$ cat config.mk
export PLATFORM = ihp-sg13g2
export DESIGN_NAME = alu_cmd_sequencer
export DESIGN_NICKNAME = d
export VERILOG_FILES = /design/src/rtl/alu_cmd_sequencer.sv
export SDC_FILE = /design/constraint.sdc
export NUM_CORES = 1
export LEC_CHECK = 0
export BUFFER_PORTS_ARGS = -buffer_cell sg13g2_buf_2
export CAP_MARGIN = 10
export CORE_AREA = 18 18 147 137
export DETAILED_ROUTE_END_ITERATION = 10
export DIE_AREA = 0 0 165 155
export MAX_ROUTING_LAYER = Metal4
export PLACE_DENSITY_LB_ADDON = 0.2
export SYNTH_ARGS = -nofsm -noshare
export SYNTH_HDL_FRONTEND = slang
export SYNTH_SLANG_ARGS = --single-unit
$ cat constraint.sdc
create_clock -name clk -period 1.7 [get_ports clk]
set_clock_uncertainty 0.05 [all_clocks]
set_input_delay 0.085 -clock clk [delete_from_list [all_inputs] [get_ports clk]]
set_output_delay 0.085 -clock clk [all_outputs]
set_load 0.02 [all_outputs]
$ cat src/rtl/alu_cmd_sequencer.sv
// -----------------------------------------------------------------------------
// alu_cmd_sequencer
//
// Issue/retire stage around a combinational ALU. Incoming commands
// {opcode, A, B} are buffered in a small FIFO and issued one at a time into
// operand registers that drive the ALU inputs directly. After one evaluation
// cycle, the ALU result and carry are captured into a result register.
// Downstream consumes that register through a valid/ready handshake.
//
// Ports
//   clk, rst                 clock; synchronous active-high reset
//   cmd_valid/cmd_ready      command handshake; cmd_op, cmd_a, cmd_b payload
//   alu_a, alu_b, alu_sel    registered operands to the ALU
//   alu_result, alu_carry    combinational ALU outputs
//   res_valid/res_ready      result handshake
//   res_data, res_carry      captured result; carry is kept only for add (op 0)
//   res_zero                 res_data == 0
//   res_div0                 divide (op 3) issued with B == 0; res_data = all ones
//   cmd_count                FIFO occupancy, 0..DEPTH
// -----------------------------------------------------------------------------
module alu_cmd_sequencer #(
  parameter int WIDTH = 3,
  parameter int SEL_W = 3,
  parameter int DEPTH = 4   // power of 2, >= 2
) (
  input  logic                     clk,
  input  logic                     rst,
  input  logic                     cmd_valid,
  output logic                     cmd_ready,
  input  logic [SEL_W-1:0]         cmd_op,
  input  logic [WIDTH-1:0]         cmd_a,
  input  logic [WIDTH-1:0]         cmd_b,
  output logic [WIDTH-1:0]         alu_a,
  output logic [WIDTH-1:0]         alu_b,
  output logic [SEL_W-1:0]         alu_sel,
  input  logic [WIDTH-1:0]         alu_result,
  input  logic                     alu_carry,
  output logic                     res_valid,
  input  logic                     res_ready,
  output logic [WIDTH-1:0]         res_data,
  output logic                     res_carry,
  output logic                     res_zero,
  output logic                     res_div0,
  output logic [$clog2(DEPTH):0]   cmd_count
);

  localparam int PTR_W = $clog2(DEPTH);
  localparam int CNT_W = PTR_W + 1;
  localparam int ENT_W = SEL_W + 2 * WIDTH;

  typedef enum logic [1:0] {
    IDLE = 2'd0,
    EXEC = 2'd1,
    HOLD = 2'd2
  } state_e;

  state_e             state_q;
  logic [ENT_W-1:0]   mem_q [DEPTH];
  logic [PTR_W-1:0]   wr_ptr_q;
  logic [PTR_W-1:0]   rd_ptr_q;
  logic [CNT_W-1:0]   count_q;
  logic [SEL_W-1:0]   op_q;
  logic [WIDTH-1:0]   a_q;
  logic [WIDTH-1:0]   b_q;
  logic               res_valid_q;
  logic [WIDTH-1:0]   res_data_q;
  logic               res_carry_q;
  logic               res_zero_q;
  logic               res_div0_q;

  logic push;
  logic pop;
  logic fifo_nonempty;
  logic div0;

  // Ready decodes the registered count only, so a pop in the same cycle
  // never frees a slot for a push into a full FIFO.
  assign cmd_ready     = (count_q != CNT_W'(DEPTH));
  assign push          = cmd_valid && cmd_ready;
  assign fifo_nonempty = (count_q != '0);

  // A pop issues the head command: from IDLE whenever something is queued,
  // or from HOLD in the same cycle the pending result is consumed.
  assign pop = fifo_nonempty &&
               ((state_q == IDLE) || ((state_q == HOLD) && res_ready));

  assign div0 = (op_q == SEL_W'(3)) && (b_q == '0);

  // NOTE: FIFO storage has no reset; entries are only read after being
  // written, and the pointers/count that qualify them are reset.
  always_ff @(posedge clk) begin
    if (push) begin
      mem_q[wr_ptr_q] <= {cmd_op, cmd_a, cmd_b};
    end
  end

  // NOTE: all sequential state uses non-blocking assignments so every
  // register samples values from before the edge, independent of order.
  always_ff @(posedge clk) begin
    if (rst) begin
      state_q     <= IDLE;
      wr_ptr_q    <= '0;
      rd_ptr_q    <= '0;
      count_q     <= '0;
      op_q        <= '0;
      a_q         <= '0;
      b_q         <= '0;
      res_valid_q <= 1'b0;
      res_data_q  <= '0;
      res_carry_q <= 1'b0;
      res_zero_q  <= 1'b0;
      res_div0_q  <= 1'b0;
    end else begin
      if (push) begin
        wr_ptr_q <= wr_ptr_q + PTR_W'(1);
      end
      if (pop) begin
        rd_ptr_q            <= rd_ptr_q + PTR_W'(1);
        {op_q, a_q, b_q}    <= mem_q[rd_ptr_q];
      end

      case ({push, pop})
        2'b10:   count_q <= count_q + CNT_W'(1);
        2'b01:   count_q <= count_q - CNT_W'(1);
        default: count_q <= count_q;
      endcase

      case (state_q)
        IDLE: begin
          if (pop) begin
            state_q <= EXEC;
          end
        end
        EXEC: begin
          // The ALU has had the whole cycle to settle on stable operands.
          res_data_q  <= div0 ? '1 : alu_result;
          res_carry_q <= alu_carry && (op_q == '0) && !div0;
          res_zero_q  <= !div0 && (alu_result == '0);
          res_div0_q  <= div0;
          res_valid_q <= 1'b1;
          state_q     <= HOLD;
        end
        HOLD: begin
          if (res_ready) begin
            res_valid_q <= 1'b0;
            state_q     <= pop ? EXEC : IDLE;
          end
        end
        default: state_q <= IDLE;
      endcase
    end
  end

  assign alu_sel   = op_q;
  assign alu_a     = a_q;
  assign alu_b     = b_q;
  assign res_valid = res_valid_q;
  assign res_data  = res_data_q;
  assign res_carry = res_carry_q;
  assign res_zero  = res_zero_q;
  assign res_div0  = res_div0_q;
  assign cmd_count = count_q;

endmodule

==> summary.md, run 1 <==
| Metric | Value |
|---|---|
| DP Cell Count | 330 |
| Final-report max-slew violation count | 0 |
| TritonCTS clock tree | done |
| Htree depth | 4 |
| # DRC | 0 |
| Vias in the first global route | 2192 |
| # IOs | 37 |
| Global-route wire length before repair | between 10 and 15 mm |
| Area Growth Syn to Fin | 27.93% |
| Slew @ Worst Pin | ~0.4 ns |
| Pleak | 570.7 nW |
| Avg Inst Size Synth | 22.13 um2 |
| Cell Pwr Density | 630.3 nW/um2 |
| Cells after synthesis | 231 |
| Critical Path End Type | register |
| Clock Sinks | 61 |
| Well Taps | 0 |
| # setup viols final | 0 |
| Initial antenna violation count | 0 |
| Tcrit/Tclk final | 80.54% |
| Final min period | approximately 1.4 ns |
| Drt pass-1 iters | 4 |
| Ys Warns | 1 |
| Synth area leaders | dfrbpq_1 (58%), mux2_1 (13%), mux4_1 (6.7%), a21oi_1 (3.2%), nand2b_1 (3.2%) |
| Max VDD drop | approximately 0.0042 V |
| CP max stage cell | buf_1 |
| Worst EP arrival | approximately 1.5 ns |
| Max_cap viols | 0 |
| Critical Path RT | 1.86 ns |
| Final Util | 43.39% |
| Number of diodes | 0 |
| Initial DRC Count | 104 |
| Largest net degree at the start of global routing | 17 |
| Routed wire length per instance | 23.57 um |
| Synth Register Bits | 61 |
| CP Max Fanout | 8 |
| Yosys top cell by area | dfrbpq_1 |
| Core box area | 15070 um2 |
| Slew margin rel. | 83.69% |
| Violated checks | fanout limit |
| Clock slew at reported path FFs | 0.03 ns |
| Via count | around 2000 |
| Non-Filler Instances | 365 |
| Yosys cell types | 24 |
| DPL Wire Length | 6.398 mm |
| Area of the multi-input gates | 1949 um2 |
| Drt via density | 5.419 |
| Pins over their fanout limit | 1 |
| Starting density of the core | 33.92% |
| Slowest Stage Delay on Critical Path | around 0.27 ns |
| Die X-Extent | around 170 um |
| Area of the mapped netlist | 5113 um2 |
| Die Area | 25580 um2 |
| Status | complete, but fails checks |
| Tot GR Track Use | under 10% |
| Seq/Total Area, Yosys | 58.45% |
| WP buf/inv | 1 |
| Clock Latency Late Sink | 0.34 ns |
| Final ANT Viol Nets | 0 |
| Post-CTS setup buffer count | 0 |
| Worst-path cell chain | nand2b_1, o21ai_1, nor3_1, buf_1, mux2_1 |
| Tightest Hold Check Type | in -> reg |
| Final TNS setup | 0 ns |
| TritonCTS Buffers | 17 |
| Top-area cell type share of the netlist area | 58.45% |
| Clock Path Buffers | 2 |
| Endpoints failing hold | 0 |
| Routed WL | 8.604 mm |
| Minimum hold slack | 0.04586 ns |
| Post-CTS Resized | 0 |
| Die H | 155 um |
| Delay-heaviest family, CP | simple AND/OR/NAND/NOR gates |
| Total power | 4.123 mW |
| Share of cells above drive strength 1 | roughly 15% |
| Cell row count | 31 |
| Critical Path Start Type | register |
| Number of port buffers | 36 |
| Placer Congestion | 0.5581 |
| FF/Latch Area | 2988 um2 |
| Total Nets Final | 381 |
| Crit Path Class | reg -> reg |
| RSZ-0062 raised after global routing | false |
| Layout fillers | 900 |
| Clock Tree Root | buf_4 |
| GRT overflow | 0 |
| FMAX | 0.7304 GHz |
==> synth_stat cells <==
library cell / count
xnor2_1: 3
nor3_1: 11
and3_1: 1
a221oi_1: 3
nand4_1: 2
nor4_1: 5
nand3b_1: 1
or3_1: 2
buf_4: 3
mux4_1: 9
or2_1: 1
nor2b_1: 6
nor2_1: 9
buf_1: 7
inv_1: 7
a21oi_1: 18
tiehi: 1
dfrbpq_1: 61
mux2_1: 36
o21ai_1: 7
nand2b_1: 18
buf_2: 4
nand2_1: 14
and2_1: 2
==> metal layers <==
layer / vias to the layer above / routed length, um / GRT usage, %
Metal1: 1084 / - / -
Metal4: 0 / 16 / 0
Metal5: - / 0 / -
Metal2: 886 / 4418 / 11.00
Metal3: 8 / 4169 / 8.801
==> path summary, 6_finish.rpt <==
kind / from / endpoint / cells after the start / slack, ns
worst min-delay path: cmd_valid / wr_ptr_q[0]$_SDFFE_PP0P_ / 4 / 0.05
worst min register to register: res_div0$_SDFFE_PP0P_ / res_div0$_SDFFE_PP0P_ / 2 / 0.25
worst max register to register: cmd_count[0]$_SDFFE_PP0P_ / mem_q[2][2]$_DFFE_PP_ / 5 / 0.33
worst max-delay path: cmd_count[0]$_SDFFE_PP0P_ / mem_q[2][2]$_DFFE_PP_ / 5 / 0.33
==> power breakdown <==
group / total, mW / switching, mW / internal [mW]
logic: 0.525 / 0.196 / 0.329
clock network: 1.13 / 0.413 / 0.713
registers: 2.47 / 0.121 / 2.35
total: 4.12 / 0.730 / 3.39
==> layout by cell type, fill, tap and decap left out, drive strengths merged, types with 2 or more instances in the layout <==
cell	netlist	routed
xnor2	3	3
or3	2	2
nand2b	18	18
buf	14	70
nand4	2	2
dlygate4sd3	0	15
nor2b	6	6
mux4	9	9
inv	7	10
o21ai	7	7
mux2	36	36
nor2	9	9
nand2	14	14
dfrbpq	61	61
a221oi	3	3
nor4	5	5
a21oi	18	18
tiehi	1	61
and2	2	2
nor3	11	11
==> sequential cells by signal, summed over array words and instances, names as in the netlist <==
register	flops
mem_q	36
alu_a	3
alu_b	3
alu_sel	3
cmd_count	3
res_data	3
rd_ptr_q	2
state_q	2
wr_ptr_q	2
res_carry	1
res_div0	1
res_valid	1
res_zero	1
==> layout make-up <==
class,count,share of cell area [%]
Timing Repair Buffer,68,10.93
Inverter,7,0.5825
Sequential cell,61,45.69
Tie cell,61,6.768
Clock buffer,17,5.992
Multi-Input combinational cell,148,29.79
Clock inverter,3,0.2497
==> repair_timing <==
item                                    CTS  global route
hold buffers                             15             0
hold endpoints to repair                 48             0
endpoints found under the setup margin    0             0
==> through the flow <==
stage               area (um2)  worst slack (ns)
CTS                       6541            0.3039
floorplan                 5548            0.5802
finish                    6541            0.3309
detailed placement        5888            0.3230
global route              6541            0.1710
global placement          5888            0.3559
==> tightest hold or removal path, stage by stage <==
cell and delay [ns]:
buf_2 0.06, o21ai_1 0.11, xnor2_1 0.10, nor2_1 0.03
==> cells by family after synthesis <==
kind of cell    synth area share, %
compound gates                5.287
xor+xnor                     0.8517
buf+inv                       3.300
flops                         58.45
mux                           19.48
other cells                  0.1419
simple gates                  12.49
(Power assumes the default switching activity.)
==> run 2, diff against run 1 <==
clock period = 1.3 ns   (was 1.7 ns; I/O delays follow)
==> run 2 against run 1 <==
  * The flow still finishes with violations (fanout limit)
  * Sequential share of layout area down 0.55 points
  * Clock-buffer cell count is the same
  * Die area unchanged
  * Critical path type unchanged
  * Largest power group unchanged
  * Highest routed layer unchanged
==> summary.md, run 2 (synthesis results as in run 1) <==
| Metric | Value |
|---|---|
| Status | complete, but fails checks |
| Violated checks | fanout limit |
| Well Taps | 0 (unchanged) |
| Critical R2R Capture | res_zero$_SDFFE_PP0P_ |
| Final-report max-slew violation count | 0 (unchanged) |
| Pins over their fanout limit | 1 (unchanged) |
| Cell row count | 31 (unchanged) |
| Total power | 5.381 mW (+31%) |
| Slowest Stage Delay on Critical Path | 0.41 ns (+0.14 ns) |
| Tightest Hold Check Type | in -> reg |
| Most used cell, CP | nand2b_1 |
| Endpoints failing hold | 0 (unchanged) |
| Critical Path Start Type | register |
| Slew margin rel. | 83.18% (-0.51 points) |
| Metal4 Routed Length | 63 um (+290%) |
| # setup viols final | 0 (unchanged) |
| Largest net degree at the start of global routing | 17 (unchanged) |
| Die Area | 25580 um2 (unchanged) |
| Drt via density | 5.291 (-2.4%) |
| Die X-Extent | 165 um (unchanged) |
| Max VDD drop | 0.006757 V (+59%) |
| Routed wire length per instance | 23.03 um (-2.3%) |
| CP Max Fanout | 6 (-2) |
| Cell Pwr Density | 812.2 nW/um2 (+29%) |
| WP buf/inv | 1 (unchanged) |
| Starting density of the core | 33.92% (unchanged) |
| Routed wl Metal3 | 4.258 mm (+2.1%) |
| Layout fillers | 903 (+0.33%) |
| Via count | 1984 (+0.30%) |
| Number of port buffers | 36 (unchanged) |
| CP max stage cell | dlygate4sd3_1 |
| FF/Latch Area | 2990 um2 (about the same) |
| Placer Congestion | 0.5573 (-0.14%) |
| WHS Endpoint | wr_ptr_q[0]$_SDFFE_PP0P_ |
| Hold Startpoint | cmd_valid |
| Area of the multi-input gates | 1949 um2 (unchanged) |
| Clock Sinks | 61 (unchanged) |
| GRT overflow | 0 (unchanged) |
| CP Depth | 5 (unchanged) |
| Critical Path End Type | register |
| Total Nets Final | 391 (+2.6%) |
| Tot GR Track Use | 6.828% (+0.049 points) |
| Clock slew at reported path FFs | 0.03 ns (about the same) |
| Htree depth | 4 (unchanged) |
| Slew @ Worst Pin | 0.4217 ns (+0.01273 ns) |
| Worst reg2reg path startpoint | state_q[0]$_SDFFE_PP0P_ |
| Pleak | 565.5 nW (-0.91%) |
| TritonCTS clock tree | done |
| Crit Path Class | reg -> reg |
| Final min period | 1.236 ns (-0.1336 ns) |
| TritonCTS Buffers | 17 (unchanged) |
| Worst EP arrival | 1.39 ns (-0.14 ns) |
| # IOs | 37 (unchanged) |
| Commonest cells after routing, fill and taps aside | tiehi (61), dfrbpq_1 (60), buf_2 (43) |
| # DRC | 0 (unchanged) |
| Worst-path cell chain | nand2b_1, nor4_1, dlygate4sd3_1, nand2b_1, a21oi_1 |
| WL Metal2 | 4.313 mm (-2.4%) |
| WHS Path Cells | 5 (+1) |
| Routed WL | 8.635 mm (+0.36%) |
| RSZ-0062 raised after global routing | false |
| Share of cells above drive strength 1 | 16.53% (+1.2 points) |
| Vias in the first global route | 2192 (unchanged) |
| Largest register FFs | 36 (unchanged) |
| Drt pass-1 iters | 4 (unchanged) |
| Post-CTS setup buffer count | 0 (unchanged) |
| Reg2reg path depth | 5 (unchanged) |
| DPL Wire Length | 6.578 mm (+2.8%) |
| Global-route wire length before repair | 13.71 mm (+0.58%) |
| Core box area | 15070 um2 (unchanged) |
| Clock Tree Root | buf_4 |
| Die H | 155 um (unchanged) |
| FMAX | 0.8094 GHz (+11%) |
| Initial antenna violation count | 0 (unchanged) |
| Delay-heaviest family, CP | buffers and inverters |
| Largest Register | mem_q |
| Register-to-register setup slack | 0.06 ns (-0.27 ns) |
| Final ANT Viol Nets | 0 (unchanged) |
| Max_cap viols | 0 (unchanged) |
| Commonest non-fill, non-tap cell in the layout | tiehi |
| Clock Path Buffers | 2 (unchanged) |
| Clock Latency Late Sink | 0.33 ns (about the same) |
| Critical Path RT | 1.45 ns (-0.41 ns) |
| Area Growth Syn to Fin | 29.56% |
| Initial DRC Count | 84 (-19%) |
| Number of diodes | 0 (unchanged) |
| Final TNS setup | 0 ns (unchanged) |
| Tcrit/Tclk final | 95.04% (+15 points) |
[run 2: power breakdown]
| group | total (mW) | switching [mW] | internal, mW |
|---|---|---|---|
| Sequential | 3.22 | 0.148 | 3.07 |
| Clock | 1.45 | 0.516 | 0.931 |
| Combinational | 0.710 | 0.276 | 0.434 |
| Total | 5.38 | 0.941 | 4.44 |
[run 2: worst min-delay path, delay by kind of cell]
| family | cells | cell delay [ns] |
|---|---|---|
| xor+xnor | 1 | 0.08 |
| compound gates | 1 | 0.08 |
| simple gates | 1 | 0.04 |
| buf+inv | 2 | 0.19 |
[run 2: worst max-delay path by stage]
stage,to,start,slack (ns)
after global placement,mem_q[0][7]$_DFFE_PP_,cmd_count[2]$_SDFFE_PP0P_,0.15
final,res_zero$_SDFFE_PP0P_,state_q[0]$_SDFFE_PP0P_,0.06
after CTS,res_zero$_SDFFE_PP0P_,state_q[0]$_SDFFE_PP0P_,0.06
after global routing,res_zero$_SDFFE_PP0P_,state_q[0]$_SDFFE_PP0P_,0.004
after floorplan,mem_q[3][0]$_DFFE_PP_,cmd_count[0]$_SDFFE_PP0P_,0.18
after detailed placement,mem_q[0][2]$_DFFE_PP_,cmd_count[2]$_SDFFE_PP0P_,0.12
[run 2: final cells by class]
| class | instances | area share [%] |
|---|---|---|
| tie cells | 61 | 6.683 |
| inverters | 7 | 0.5752 |
| clock inverters | 3 | 0.2465 |
| flip-flops and latches | 61 | 45.14 |
| multi-input cells | 148 | 29.42 |
| clock buffers | 17 | 5.916 |
| repair buffers | 78 | 12.02 |
[run 2: routing by layer]
| layer | global-route usage, % | share of wire (%) | vias to the layer above |
|---|---|---|---|
| Metal5 | - | 0 | - |
| Metal2 | 11.05 | 50 | 862 |
| Metal3 | 8.884 | 49 | 21 |
| Metal4 | 0 | 0.73 | 0 |
| Metal1 | - | - | 1101 |
[run 2: timing repair]
action | 4_1_cts | 5_1_grt
resized for setup | 0 | 3
endpoints found under the setup margin | 0 | 8
hold buffers | 16 | 0
hold endpoints to repair | 49 | 0
[run 2: through the flow]
| stage | worst slack (ns) | cells | hold slack (ns) | util, % | area [um2] |
|---|---|---|---|---|---|
| 5_1_grt | 0.003762 | 375 | 0.1085 | 43.95 | 6624 |
| 3_3_place_gp | 0.1481 | 339 | 0.1908 | 39.47 | 5949 |
| 3_5_place_dp | 0.1165 | 339 | 0.1944 | 39.47 | 5949 |
| 6_report | 0.06449 | 375 | 0.09574 | 43.95 | 6624 |
| 2_1_floorplan | 0.1802 | 291 | 0.1015 | - | 5548 |
| 4_1_cts | 0.05528 | 375 | 0.08505 | 43.91 | 6619 |
